### src/rtl/cdc_req_arbiter.sv
// Round-robin receive-side arbiter for 4-phase req/ack CDC handshakes.
// Optional macro HS_TIMEOUT_EN aborts an ack phase whose request never drops.
module cdc_req_arbiter #(
  parameter int NUM_REQ        = 4,
  parameter int DATA_WIDTH     = 8,
  parameter int TIMEOUT_CYCLES = 64
) (
  input  logic                          CLK,
  input  logic                          rst,
  input  logic [NUM_REQ-1:0]            req_sync,
  input  logic [NUM_REQ*DATA_WIDTH-1:0] data_in,
  output logic [NUM_REQ-1:0]            ack,
  output logic                          out_valid,
  output logic [DATA_WIDTH-1:0]         out_data,
  output logic [$clog2(NUM_REQ)-1:0]    out_src,
  input  logic                          out_ready,
  output logic                          busy,
  output logic                          err
);

  localparam int SRC_W = $clog2(NUM_REQ);

  if (NUM_REQ < 2 || NUM_REQ > 16 || TIMEOUT_CYCLES < 1) begin : g_param_check
    $error("cdc_req_arbiter: parameter out of range");
  end

  typedef enum logic [1:0] {IDLE, XFER, ACK} state_t;

  state_t                  state;
  logic [SRC_W-1:0]        rr_ptr;
  logic                    pick_vld;
  logic [SRC_W-1:0]        pick_idx;
  logic [SRC_W-1:0]        cand;
  logic [DATA_WIDTH-1:0]   pick_data;
  logic [SRC_W-1:0]        next_ptr;
  logic [NUM_REQ-1:0]      ack_grant;
  logic [DATA_WIDTH-1:0]   slice [NUM_REQ];

  for (genvar i = 0; i < NUM_REQ; i++) begin : g_slice
    assign slice[i] = data_in[i*DATA_WIDTH +: DATA_WIDTH];
  end

  // Descending scan so the candidate closest to rr_ptr is written last and wins.
  always_comb begin
    pick_vld = 1'b0;
    pick_idx = '0;
    cand     = '0;
    for (int k = NUM_REQ - 1; k >= 0; k--) begin
      cand = SRC_W'((int'(rr_ptr) + k) % NUM_REQ);
      if (req_sync[cand]) begin
        pick_vld = 1'b1;
        pick_idx = cand;
      end
    end
  end

  assign pick_data = slice[pick_idx];
  assign next_ptr  = (int'(out_src) == NUM_REQ - 1) ? '0 : out_src + 1'b1;
  assign ack_grant = {{(NUM_REQ-1){1'b0}}, 1'b1} << out_src;
  assign busy      = (state != IDLE);

`ifdef HS_TIMEOUT_EN
  localparam int CNT_W = $clog2(TIMEOUT_CYCLES + 1);

  logic [CNT_W-1:0] to_cnt;
  logic             to_hit;

  assign to_hit = (to_cnt == CNT_W'(TIMEOUT_CYCLES - 1));
`else
  assign err = 1'b0;
`endif

  always_ff @(posedge CLK) begin
    if (rst) begin
      state     <= IDLE;
      rr_ptr    <= '0;
      ack       <= '0;
      out_valid <= 1'b0;
      out_data  <= '0;
      out_src   <= '0;
`ifdef HS_TIMEOUT_EN
      err       <= 1'b0;
      to_cnt    <= '0;
`endif
    end else begin
`ifdef HS_TIMEOUT_EN
      err <= 1'b0;
`endif
      case (state)
        IDLE: begin
          if (pick_vld) begin
            out_data  <= pick_data;
            out_src   <= pick_idx;
            out_valid <= 1'b1;
            state     <= XFER;
          end
        end
        // Captured word is delivered even if its request has already dropped.
        XFER: begin
          if (out_valid && out_ready) begin
            out_valid <= 1'b0;
            ack       <= ack_grant;
            state     <= ACK;
`ifdef HS_TIMEOUT_EN
            to_cnt    <= '0;
`endif
          end
        end
        ACK: begin
          if (!req_sync[out_src]) begin
            ack    <= '0;
            rr_ptr <= next_ptr;
            state  <= IDLE;
          end
`ifdef HS_TIMEOUT_EN
          else if (to_hit) begin
            ack    <= '0;
            rr_ptr <= next_ptr;
            err    <= 1'b1;
            state  <= IDLE;
          end else begin
            to_cnt <= to_cnt + 1'b1;
          end
`endif
        end
        default: state <= IDLE;
      endcase
    end
  end

endmodule

### config.mk
export PLATFORM = asap7
export DESIGN_NAME = cdc_req_arbiter
export DESIGN_NICKNAME = d
export VERILOG_FILES = /design/src/rtl/cdc_req_arbiter.sv
export SDC_FILE = /design/constraint.sdc
export NUM_CORES = 1
export LEC_CHECK = 0
export BUFFER_PORTS_ARGS = -buffer_cell BUFx2_ASAP7_75t_R
export CORE_MARGIN = 1.2
export CORE_UTILIZATION = 50
export CORNER = BC
export CTS_BUF_LIST = BUFx16f_ASAP7_75t_R
export CTS_CLUSTER_SIZE = 25
export DETAILED_ROUTE_END_ITERATION = 16
export GPL_TIMING_DRIVEN = 0
export PLACE_DENSITY_LB_ADDON = 0.3
export SYNTH_ARGS = -nofsm -noshare
export SYNTH_HDL_FRONTEND = slang
export SYNTH_SLANG_ARGS = --single-unit
### constraint.sdc
# times in ps, capacitances in fF
create_clock -name CLK -period 235 [get_ports CLK]
set_clock_uncertainty 15 [all_clocks]
set_input_delay 23.5 -clock CLK [delete_from_list [all_inputs] [get_ports CLK]]
set_output_delay 23.5 -clock CLK [all_outputs]
set_load 1 [all_outputs]
Word level (Yosys, flattened, before mapping):

Cells that the tools add are included.

* flip-flop bits (word level): 19
* output and inout bits: 17

* add/subtract/negate cells: 4
* order comparisons: 6
* equal/unequal tests: 6
* shift-type cells: 1
* mux-type cells: 32
* bitwise operators: 2
* reductions and logical operators: 10

Operator list (number)
* 8-bit binary-select mux with 2-bit select: 1
* 2-bit 2-to-1 mux: 8
* 8-bit 2-to-1 mux: 2
* 2-bit by 3-bit < comparator with 1-bit output (second input constant): 5
* 1-bit 2-to-1 mux: 11
* 1-bit binary-select mux with 2-bit select: 5
* 3-bit AND reduction: 3
* 4-bit 2-to-1 mux: 2
* 4-bit case mux with 2 select lines: 1
* 2-bit != test (second input constant): 3
* 2-bit case mux with 3 select lines: 1
* 2-bit nonzero test: 3
* 2-bit by 1-bit adder with 2-bit output (second input constant): 2
* 2-bit adder (second input constant): 2
* 2-bit by 1-bit == test with 1-bit output (second input constant): 2
* 2-bit AND reduction: 2
* 1-bit by 2-bit << shifter with 4-bit output (first input constant): 1
* 3-bit greater-or-equal comparator (second input constant): 1
* 2-bit inverter with 3-bit output: 1
* 2-bit == test (second input constant): 1
* 2-bit logical NOT: 1
* 1-bit case mux with 2 select lines: 1
* 1-bit logical AND: 1
* 1-bit inverter: 1

Longest topological paths before layout:

Gate-level depths: netlist (run 1).

* depth after elaboration: 11
* mapped depth: 8
* gate-level depth less buffers: 6

Worst setup path before layout (run 1):

OpenSTA, ideal clock, no wires.

* path kind: reg-to-reg
* start point: reg rr_ptr[1]
* end point: reg out_data[2]
* arrival time: 178.5 ps
* path slack: 31.4 ps
* cell stages (with the launch flop): 9
* clock period less this slack: 203.6 ps
* cell sequence: DFFHQNx1 BUFx6f NAND2x2 AO21x1 OA211x2 BUFx6f AND2x4 OR4x1 OA211x2

* cells in the longest elaborated chain, start to end: 11
* elaborated cells on any way between the ends: 24

Ends and longest elaborated chain
* start, declared: line 30 `logic [SRC_W-1:0] rr_ptr;`
* start signal, assigned: line 112 `rr_ptr <= next_ptr;`
* 2-bit adder: line 49 `cand = SRC_W'((int'(rr_ptr) + k) % NUM_REQ);`
* 1-bit binary-select mux with 2-bit select: line 50 `if (req_sync[cand]) begin`
* 1-bit 2-to-1 mux (implied by the code): line 50
* 2-bit 2-to-1 mux (4 in series): line 50
* 2-bit inverter with 3-bit output (implied by the code): line 57 `assign pick_data = slice[pick_idx];`
* 8-bit binary-select mux with 2-bit select: line 57
* 8-bit 2-to-1 mux (implied by the code) (2 in series): line 57
* end signal, assigned: line 92 `out_data <= pick_data;`
* end, declared: line 14 `output logic [DATA_WIDTH-1:0] out_data,`

Several ways; a longest one is shown, not always the timed one. The select of a mux whose other input is x is not followed.
A chain may end at the register's enable or synchronous reset.

Worst setup path in the final report (run 1):

Same ends and word-level chain as after synthesis.

==> results of run 1 <==
==> worst min-delay path, stage by stage <==
cell and delay [ps]:
BUFx2 10, BUFx2 20, AOI21x1 8
==> timing repair <==
item | in CTS | in global routing
endpoints found under the hold margin | 2 | 0
gates resized for setup | 0 | 0
hold buffers | 1 | 0
==> kinds of logic after synthesis <==
logic type	count (synthesis)	synth area share
compound gates	46	0.272
other cells	1	0.00242
flops	19	0.306
simple gates	57	0.291
xor+xnor	1	0.00887
buf+inv	38	0.119
==> registers in the layout, summed over array words and instances, names as in the netlist <==
register   cells
ack            4
out_data       8
out_src        2
out_valid      1
rr_ptr         2
state          2
==> layer usage <==
layer,global-route usage,share of wire
M3,0.142,0.44
M6,0,0
M5,0.0541,0.11
M7,0,0
M2,0.147,0.34
M4,0.0280,0.11
==> final timing paths <==
check	from	to	slack [ps]
setup / recovery	rr_ptr[1]$_SDFFE_PP0P_	out_data[2]$_SDFFE_PP0P_	30
hold / removal	rst	ack[0]$_SDFFE_PP0P_	9
setup reg to reg	rr_ptr[1]$_SDFFE_PP0P_	out_data[2]$_SDFFE_PP0P_	30
hold reg to reg	state[0]$_SDFFE_PP0P_	state[0]$_SDFFE_PP0P_	28
==> report_power, final <==
part / internal (W) / leakage [nW] / switching, W
Combinational: 0.0000608 / 11.4 / 0.0000488
Sequential: 0.000137 / 3.08 / 0.00000493
Clock: 0.000117 / 0.995 / 0.0000496
==> cell type report <==
type	count	area, µm²	share of cell area
inverters	29	1.27	0.0523
well taps	42	1.22	0.0505
flip-flops and latches	19	5.54	0.229
clock inverters	1	0.0437	0.00180
repair buffers	54	3.94	0.162
multi-input cells	104	10.3	0.426
clock buffers	3	0.962	0.0397
tie cells	1	0.0437	0.00180
plain buffers	9	0.889	0.0367
==> metrics by stage <==
step | total power, W | hold slack [ps] | util | area, µm²
after floorplan | 0.000221 | 24.5 | - | 18.1
after global placement | 0.000252 | 26.9 | 0.688 | 23.2
after detailed placement | 0.000254 | 27.2 | 0.688 | 23.2
after CTS | 0.000420 | 8.78 | 0.720 | 24.2
after global routing | 0.000430 | 9.49 | 0.720 | 24.2
final | 0.000419 | 8.84 | 0.720 | 24.2
==> synthesized netlist by cell type <==
cell      instances  area (µm²)
NOR3x1            1       0.160
BUFx2             5       0.365
AO221x1           6       0.875
OA21x2            7       0.714
OR2x2             4       0.350
BUFx6f            3       0.437
OAI21x1           2       0.233
BUFx3             1      0.0875
AOI21x1           3       0.350
AND2x4            1       0.146
OR2x4             1       0.117
AND3x1            8       0.700
OR4x1             4       0.408
OA211x2          10        1.17
NOR2x1            7       0.612
NAND2x1           9       0.787
NAND2x2           1       0.146
AO21x1           18        1.57
DFFHQNx1         19        5.54
TIELOx1           1      0.0437
OR3x1             6       0.525
INVx1            29        1.27
AND2x2           15        1.31
XOR2x2            1       0.160
==> cells in the final DEF, fill, tap and decap left out <==
master,n
BUFx2,59
INVx1,30
DFFHQNx1,19
AO21x1,18
AND2x2,15
OA211x2,10
NAND2x1,9
AND3x1,8
OA21x2,7
NOR2x1,7
OR3x1,6
AO221x1,6
OR4x1,4
OR2x2,4
BUFx6f,3
AOI21x1,3
BUFx16f,3
OAI21x1,2
NAND2x2,1
NOR3x1,1
BUFx3,1
XOR2x2,1
OR2x4,1
AND2x4,1
TIELOx1,1
==> summary.md, run 1 <==
| Metric | Value |
|---|---|
| Worst vdd ir | `0.00575 V` |
| # rows | `21` |
| GRT Overall Usage | `0.0751` |
| Postcts setup bufs | `0` |
| CTS tree | `done` |
| Gate Count Post-Synth | `162` |
| ANT nets after route | `0` |
| Dpl cells | `roughly 260` |
| # H-tree levels | `1` |
| Final Hold Vio Count | `0` |
| CTS clock-pin slew for the worst setup and hold paths | `between 7 and 8 ps` |
| Critical path class | `reg -> reg` |
| Post-synthesis area per instance | `roughly 0.11 µm²` |
| CTS Buf Count | `3` |
| Worst-margin pin slew | `45.1 ps` |
| DR vias/cell | `6.07` |
| Fillers | `between 150 and 200` |
| # diodes | `0` |
| Worst slack at placement | `26.2 ps` |
| Global-route wire length before repair | `673 µm` |
| Fin worst setup slack | `29.6 ps` |
| Setup TNS | `0 ps` |
| Status | `completed` |
| DR WL M4 | `44 µm` |
| Slew HR | `0.859` |
| Syn_nets | `~200` |
| Crit start category | `register` |
| Setup Viol. Count Final | `0` |
| Fraction of layout cells with a size suffix above 1 | `0.482` |
| Clock sink total | `19` |
| Core region area | `around 34 µm²` |
| Vias in the first global route | `1643` |
| Synth unique cells | `24` |
| Yosys warns | `1` |
| Seq/Total Area, Yosys | `0.306` |
| Via count | `1590` |
| CP Capture Type | `register` |
| CTS max path bufs | `2` |
| WL M2 | `141 µm` |
| Wire length on M3 | `between 150 and 200 µm` |
| Final worst-path cycle share | `0.874` |
| CP Depth | `8` |
| Worst-path cell chain | `BUFx6f, NAND2x2, AO21x1, OA211x2, BUFx6f, AND2x4, OR4x1, OA211x2` |
| Slowest CP cell | `DFFHQNx1` |
| CP required | `244 ps` |
| Final GP Congestion | `~0.50` |
| Max-slew violation count | `0` |
| Layout Nets | `260` |
| Minimum clock period | `205 ps` |
| Routed WL per cell | `1.59 µm` |
| Router iterations before antenna repair | `3` |
| Largest net degree at the start of global routing | `11` |
| PD cells | `between 15000 and 20000 nW/µm²` |
| Drt drc | `0` |
| RSZ-0062 raised after global routing | `false` |
| CP arrival | `215 ps` |
| Final wirelength | `416 µm` |
| Input/output buffers | `53` |
| HP Class | `in -> reg` |
| FF-to-FF path depth | `8` |
| Finished Layout Cells | `262` |
| DIE HEIGHT | `between 8 and 9 µm` |
| CP max FO | `10` |
| #FFs+latches synth | `19` |
| Die Footprint | `~71 µm²` |
| Hpwl dp | `338 µm` |
| Root buf cell | `BUFx16f` |
| Worst path top cell family by delay | `compound AO/OA/AOI/OAI gates` |
| First DRT Iteration DRCs | `17` |
| Top Ports | `56` |
| Hold path depth | `3` |
| Synth Cell Area | `18.1 µm²` |
| Fmax | `a little under 5000 MHz` |
| CP max stage delay | `38 ps` |
| Worst-skew pair later-pin latency | `approximately 28 ps` |
| Grt total ovfl | `0` |
| Area Growth Syn to Fin | `34.1%` |
| Leak pwr | `15.5 nW` |
| Die X-Extent | `roughly 8.4 µm` |
| Maximum Capacitance Violations | `0` |
| Crit path buf inv count | `2` |
| Initial Util | `0.537` |
No activity file was read; power rests on OpenSTA's default activity.
==> run 2, diff against run 1 <==
--- a/config.mk
+++ b/config.mk
@@ -6,8 +6,10 @@
 export NUM_CORES = 1
 export LEC_CHECK = 0
 export BUFFER_PORTS_ARGS = -buffer_cell BUFx2_ASAP7_75t_R
+export CELL_PAD_IN_SITES_DETAIL_PLACEMENT = 1
+export CELL_PAD_IN_SITES_GLOBAL_PLACEMENT = 1
 export CORE_MARGIN = 1.2
-export CORE_UTILIZATION = 50
+export CORE_UTILIZATION = 36
 export CORNER = BC
 export CTS_BUF_LIST = BUFx16f_ASAP7_75t_R
 export CTS_CLUSTER_SIZE = 25
==> run 2 against run 1 <==
Maximum frequency down 1.6%. First-iteration DRC count grew to 3.1 times the previous value. Sequential power is essentially flat. Sequential share of layout area down 0.23 points. Global-route usage down 1.5 points. Wire length is 3.6% higher. Critical endpoint unchanged. Largest cell class unchanged.
==> summary.md, run 2 (synthesis results as in run 1) <==
| Metric | Value |
|---|---|
| Max FFs per register | `8 (unchanged)` |
| CP max stage delay | `38 ps (about the same)` |
| Most common cell after layout, fill and taps aside | `BUFx2 (unchanged)` |
| Via count | `1573 (was 1590)` |
| FF-to-FF path depth | `8 (unchanged)` |
| Final GP Congestion | `0.501 (was 0.503)` |
| Hpwl dp | `359 µm (was 338 µm)` |
| # diodes | `0 (unchanged)` |
| Final wirelength | `431 µm (was 416 µm)` |
| HP Class | `in -> reg (unchanged)` |
| Worst-skew pair later-pin latency | `28 ps (about the same)` |
| Final worst-path cycle share | `0.888 (was 0.874)` |
| Grt total ovfl | `0 (unchanged)` |
| # rows | `25 (was 21)` |
| Layout Nets | `260 (unchanged)` |
| CTS max path bufs | `2 (unchanged)` |
| Maximum Capacitance Violations | `0 (unchanged)` |
| GRT Overall Usage | `0.0604 (was 0.0751)` |
| Fmax | `4790 MHz (was 4870 MHz)` |
| CTS tree | `done (unchanged)` |
| Crit path buf inv count | `2 (unchanged)` |
| Slowest CP cell | `DFFHQNx1 (unchanged)` |
| CP arrival | `217 ps (was 215 ps)` |
| DIE HEIGHT | `9.49 µm (was 8.41 µm)` |
| CP Depth | `8 (unchanged)` |
| Leak pwr | `15.5 nW (about the same)` |
| Die X-Extent | `9.49 µm (was 8.41 µm)` |
| Fillers | `377 (was 194)` |
| R2R Setup Slk | `26 ps (was 30 ps)` |
| Global-route wire length before repair | `693 µm (was 673 µm)` |
| Slew HR | `0.858 (was 0.859)` |
| Area Growth Syn to Fin | `35.5% (was 34.1%)` |
| CTS Buf Count | `3 (unchanged)` |
| Vias in the first global route | `1548 (was 1643)` |
| # H-tree levels | `1 (unchanged)` |
| Drt drc | `0 (unchanged)` |
| Setup TNS | `0 ps (unchanged)` |
| Wire length on M3 | `181 µm (was 185 µm)` |
| Max-slew violation count | `0 (unchanged)` |
| Initial Util | `0.382 (was 0.537)` |
| Worst path top cell family by delay | `compound AO/OA/AOI/OAI gates (unchanged)` |
| PD cells | `17100 nW/µm² (was 17300 nW/µm²)` |
| Critical Path End | `out_data[2]$_SDFFE_PP0P_ (unchanged)` |
| First DRT Iteration DRCs | `52 (was 17)` |
| DR WL M4 | `35 µm (was 44 µm)` |
| Root buf cell | `BUFx16f (unchanged)` |
| R2r startpoint | `rr_ptr[1]$_SDFFE_PP0P_ (unchanged)` |
| RSZ-0062 raised after global routing | `false (unchanged)` |
| Input/output buffers | `53 (unchanged)` |
| Final core utilization | `0.517 (was 0.720)` |
| Final Hold Vio Count | `0 (unchanged)` |
| CP max FO | `10 (unchanged)` |
| Worst vdd ir | `0.00454 V (was 0.00575 V)` |
| Die Footprint | `90.0 µm² (was 70.8 µm²)` |
| Worst-margin pin slew | `45.3 ps (was 45.1 ps)` |
| CTS clock-pin slew for the worst setup and hold paths | `8 ps (about the same)` |
| Multi-input logic area | `10.3 µm² (unchanged)` |
| Worst-path cell chain | `BUFx6f, NAND2x2, AO21x1, OA211x2, BUFx6f, AND2x4, OR4x1, OA211x2 (unchanged)` |
| Register Area | `5.54 µm² (unchanged)` |
| CP Capture Type | `register (unchanged)` |
| Status | `completed (unchanged)` |
| WL M2 | `161 µm (was 141 µm)` |
| ANT nets after route | `0 (unchanged)` |
| Post-route cell area | `24.5 µm² (was 24.2 µm²)` |
| Crit start category | `register (unchanged)` |
| Top Ports | `56 (unchanged)` |
| CP required | `244 ps (about the same)` |
| Largest regs | `out_data: 8 flops, ack: 4 flops (unchanged)` |
| Clock sink total | `19 (unchanged)` |
| Largest net degree at the start of global routing | `12 (was 11)` |
| Top reg by flops | `out_data (unchanged)` |
| FF-to-FF End | `out_data[2]$_SDFFE_PP0P_ (unchanged)` |
| Most frequent cells in the layout | `59 x BUFx2, 29 x INVx1, 19 x DFFHQNx1 (was 59 x BUFx2, 30 x INVx1, 19 x DFFHQNx1)` |
| Setup Viol. Count Final | `0 (unchanged)` |
| Router iterations before antenna repair | `3 (unchanged)` |
| Critical path class | `reg -> reg (unchanged)` |
| Routed WL per cell | `1.60 µm (was 1.59 µm)` |
| Minimum clock period | `209 ps (was 205 ps)` |
| Crit path from | `rr_ptr[1]$_SDFFE_PP0P_ (unchanged)` |
| Core region area | `47.4 µm² (was 33.7 µm²)` |
| Fraction of layout cells with a size suffix above 1 | `0.486 (was 0.482)` |
| Post-Place Cell Area | `23.4 µm² (was 23.2 µm²)` |
| Post-CTS sizing | `0 (unchanged)` |
| DR vias/cell | `5.83 (was 6.07)` |
==> run 2: worst min path at each step <==
| stage | cells past startpoint | to | slack [ps] | startpoint |
|---|---|---|---|---|
| global placement | 1 | state[0]$_SDFFE_PP0P_ | 27 | state[0]$_SDFFE_PP0P_ |
| finish | 3 | ack[0]$_SDFFE_PP0P_ | 9 | rst |
| CTS | 3 | out_data[6]$_SDFFE_PP0P_ | 9 | data_in[30] |
| floorplan | 2 | ack[0]$_SDFFE_PP0P_ | 25 | rst |
| detailed placement | 2 | ack[0]$_SDFFE_PP0P_ | 28 | rst |
| global route | 3 | out_data[6]$_SDFFE_PP0P_ | 9 | data_in[30] |
==> run 2: what timing repair did <==
item	4_1_cts	5_1_grt
endpoints found under the hold margin	2	0
setup buffers	0	0
hold buffers	1	0
==> run 2: power breakdown <==
group / internal, W / total (W) / switching [W]
registers: 0.000137 / 0.000142 / 0.00000476
logic: 0.0000607 / 0.000109 / 0.0000486
clock network: 0.000118 / 0.000169 / 0.0000507
total: 0.000316 / 0.000420 / 0.000104
==> run 2: layout make-up <==
class	count	area share
multi-input cells	104	0.422
flip-flops and latches	19	0.226
repair buffers	54	0.161
well taps	50	0.0595
inverters	29	0.0518
clock buffers	3	0.0393
plain buffers	9	0.0363
clock inverters	1	0.00238
tie cells	1	0.00179
==> run 2: per-layer routing <==
metal	track usage	vias up
M5	0.0418	2
M4	0.0201	45
M1	-	652
M2	0.130	792
M7	0	-
M3	0.105	82
M6	0	0
==> run 2: tightest hold or removal path: stages <==
cell and delay (ps):
BUFx2 10, BUFx2 21, AOI21x1 8
==> run 2: per-stage QoR <==
stage | cells | power [W] | hold WS [ps] | setup slack, ps
floorplan | 162 | 0.000221 | 24.5 | 31.4
global placement | 265 | 0.000254 | 27.4 | 25.4
detailed placement | 265 | 0.000255 | 28.2 | 24.8
CTS | 270 | 0.000422 | 9.04 | 27.8
global route | 270 | 0.000433 | 9.11 | 21.1
finish | 270 | 0.000420 | 9.38 | 26.4
==> run 3, diff against run 2 <==
--- a/config.mk
+++ b/config.mk
@@ -8,7 +8,7 @@
 export BUFFER_PORTS_ARGS = -buffer_cell BUFx2_ASAP7_75t_R
 export CELL_PAD_IN_SITES_DETAIL_PLACEMENT = 1
 export CELL_PAD_IN_SITES_GLOBAL_PLACEMENT = 1
-export CORE_MARGIN = 1.2
+export CORE_MARGIN = 0.5
 export CORE_UTILIZATION = 36
 export CORNER = BC
 export CTS_BUF_LIST = BUFx16f_ASAP7_75t_R
==> run 3 against run 2 <==
Register-to-register slack barely moved. Die area fell by 27%. First-iteration DRC count fell by 17%. Total power barely moved. Global-route usage rose by 1.8 points. Final cell count rose by 0.74%. Via count rose by 0.76%. Core utilization fell by 1.9 points. Non-clock buffer count did not move. Worst hold slack got worse by 0.29 ps. Count of clock-buffer cells in the layout did not move.
==> summary.md, run 3 (synthesis results as in run 1) <==
| Metric | Value |
|---|---|
| Status | `completed (unchanged)` |
| Worst path top cell family by delay | `compound AO/OA/AOI/OAI gates (unchanged)` |
| Die Footprint | `65.4 µm² (was 90.0 µm²)` |
| Worst-path cell chain | `BUFx6f, NAND2x2, AO21x1, OA211x2, BUFx6f, AND2x4, OR4x1, OA211x2 (unchanged)` |
| Setup Viol. Count Final | `0 (unchanged)` |
| CP max FO | `10 (unchanged)` |
| Final wirelength | `394 µm (was 431 µm)` |
| Most frequent cells in the layout | `59 x BUFx2, 30 x INVx1, 19 x DFFHQNx1 (was 59 x BUFx2, 29 x INVx1, 19 x DFFHQNx1)` |
| DR vias/cell | `5.83 (about the same)` |
| Hpwl dp | `319 µm (was 359 µm)` |
| Final worst-path cycle share | `0.882 (was 0.888)` |
| # rows | `26 (was 25)` |
| Grt total ovfl | `0 (unchanged)` |
| Leak pwr | `15.5 nW (about the same)` |
| CP arrival | `217 ps (about the same)` |
| CP max stage delay | `38 ps (about the same)` |
| FF-to-FF path depth | `8 (unchanged)` |
| Largest regs | `out_data: 8 flops, ack: 4 flops (unchanged)` |
| Final Hold Vio Count | `0 (unchanged)` |
| # H-tree levels | `1 (unchanged)` |
| Router iterations before antenna repair | `2 (was 3)` |
| Worst slack at placement | `24.4 ps (was 24.8 ps)` |
| Dpl cells | `267 (was 265)` |
| Slew HR | `0.856 (was 0.858)` |
| Final GP Congestion | `0.497 (was 0.501)` |
| GRT Overall Usage | `0.0787 (was 0.0604)` |
| Grt M2 use | `0.165 (was 0.130)` |
| Crit start category | `register (unchanged)` |
| R2R Setup Slk | `28 ps (was 26 ps)` |
| Largest net degree at the start of global routing | `11 (was 12)` |
| PD cells | `17100 nW/µm² (about the same)` |
| Critical path class | `reg -> reg (unchanged)` |
| Fraction of layout cells with a size suffix above 1 | `0.482 (was 0.486)` |
| CTS clock-pin slew for the worst setup and hold paths | `8 ps (about the same)` |
| Finished Layout Cells | `272 (was 270)` |
| Worst-skew pair later-pin latency | `28 ps (about the same)` |
| ANT nets after route | `0 (unchanged)` |
| Maximum Capacitance Violations | `0 (unchanged)` |
| HP Class | `in -> reg (unchanged)` |
| Top reg by flops | `out_data (unchanged)` |
| Post-Place Cell Area | `23.5 µm² (was 23.4 µm²)` |
| Worst-margin pin slew | `46.0 ps (was 45.3 ps)` |
| Slowest CP cell | `DFFHQNx1 (unchanged)` |
| Worst vdd ir | `0.00451 V (was 0.00454 V)` |
| M4 Use GR | `0.0265 (was 0.0201)` |
| Post-route cell area | `24.5 µm² (about the same)` |
| Input/output buffers | `53 (unchanged)` |
| Layout Nets | `260 (unchanged)` |
| Routed WL per cell | `1.45 µm (was 1.60 µm)` |
| Die X-Extent | `8.09 µm (was 9.49 µm)` |
| Minimum clock period | `207 ps (was 209 ps)` |
| CP Capture Type | `register (unchanged)` |
| Vias in the first global route | `1631 (was 1548)` |
| M3 usage | `0.149 (was 0.105)` |
| CTS max path bufs | `2 (unchanged)` |
| Clock sink total | `19 (unchanged)` |
| CP required | `244 ps (about the same)` |
| Setup TNS | `0 ps (unchanged)` |
| Core region area | `49.3 µm² (was 47.4 µm²)` |
| R2r startpoint | `rr_ptr[1]$_SDFFE_PP0P_ (unchanged)` |
| Area Growth Syn to Fin | `35.7% (was 35.5%)` |
| Fin worst setup slack | `27.8 ps (was 26.4 ps)` |
| First DRT Iteration DRCs | `43 (was 52)` |
| DIE HEIGHT | `8.09 µm (was 9.49 µm)` |
| Root buf cell | `BUFx16f (unchanged)` |
| Initial Util | `0.367 (was 0.382)` |
| Worst hold start | `data_in[25] (was rst)` |
| Top Ports | `56 (unchanged)` |
| Via count | `1585 (was 1573)` |
| Hold path endpoint | `out_data[1]$_SDFFE_PP0P_ (was ack[0]$_SDFFE_PP0P_)` |
| Fmax | `4830 MHz (was 4790 MHz)` |
| Hold path depth | `3 (unchanged)` |
| Max-slew violation count | `0 (unchanged)` |
| Drt drc | `0 (unchanged)` |
| CTS Buf Count | `3 (unchanged)` |
| Post-layout power | `0.000420 W (about the same)` |
| Global-route wire length before repair | `669 µm (was 693 µm)` |
| CTS tree | `done (unchanged)` |
| Fillers | `377 (unchanged)` |
| GRT busiest layer | `M2 (unchanged)` |
| Most common cell after layout, fill and taps aside | `BUFx2 (unchanged)` |
| RSZ-0062 raised after global routing | `false (unchanged)` |
| Max FFs per register | `8 (unchanged)` |
| # diodes | `0 (unchanged)` |
| FF-to-FF End | `out_data[2]$_SDFFE_PP0P_ (unchanged)` |
| Crit path buf inv count | `2 (unchanged)` |
==> run 3: cell type report <==
class | count | area (µm²) | share of cell area
tap | 52 | 1.52 | 0.0618
buffer | 9 | 0.889 | 0.0362
inverter | 29 | 1.27 | 0.0517
timing repair buffer | 54 | 3.94 | 0.160
multi-input combinational | 104 | 10.3 | 0.421
clock buffer | 3 | 0.962 | 0.0392
sequential | 19 | 5.54 | 0.226
tie | 1 | 0.0437 | 0.00178
clock inverter | 1 | 0.0437 | 0.00178
==> run 3: how the worst max path moves through the flow <==
stage | start | endpoint | slack (ps) | cells after the start
CTS | rr_ptr[1]$_SDFFE_PP0P_ | out_data[2]$_SDFFE_PP0P_ | 28 | 8
global route | rr_ptr[1]$_SDFFE_PP0P_ | out_data[2]$_SDFFE_PP0P_ | 24 | 8
finish | rr_ptr[1]$_SDFFE_PP0P_ | out_data[2]$_SDFFE_PP0P_ | 28 | 8
floorplan | rr_ptr[1]$_SDFFE_PP0P_ | out_data[2]$_SDFFE_PP0P_ | 31 | 8
detailed placement | rr_ptr[1]$_SDFFE_PP0P_ | out_data[2]$_SDFFE_PP0P_ | 24 | 8
global placement | rr_ptr[1]$_SDFFE_PP0P_ | out_data[2]$_SDFFE_PP0P_ | 25 | 8
==> run 3: report_power, final <==
group | internal, W | switching, W
clock | 0.000118 | 0.0000511
combinational | 0.0000607 | 0.0000483
sequential | 0.000137 | 0.00000485
total | 0.000316 | 0.000104
==> run 3: per-stage QoR <==
| stage | utilization | hold WS, ps |
|---|---|---|
| 3_3_place_gp | 0.476 | 27.3 |
| 4_1_cts | 0.498 | 8.84 |
| 3_5_place_dp | 0.476 | 27.9 |
| 2_1_floorplan | - | 24.5 |
| 5_1_grt | 0.498 | 8.60 |
| 6_report | 0.498 | 9.09 |
==> run 3: per-layer routing <==
| metal | wire, µm | share of wire |
|---|---|---|
| M7 | 0 | 0 |
| M6 | 0 | 0 |
| M5 | 33 | 0.084 |
| M4 | 25 | 0.063 |
| M3 | 176 | 0.45 |
| M2 | 159 | 0.40 |
==> run 3: timing repair <==
action | CTS | global route
hold buffers | 1 | 0
setup buffers | 0 | 0
resized for setup | 0 | 0
endpoints found under the hold margin | 2 | 0
==> run 3: worst register-to-register path, stage delays in order (launching register included) <==
cell and delay [ps]:
DFFHQNx1 38, BUFx6f 17, NAND2x2 9, AO21x1 14
OA211x2 29, BUFx6f 18, AND2x4 16, OR4x1 24
OA211x2 25
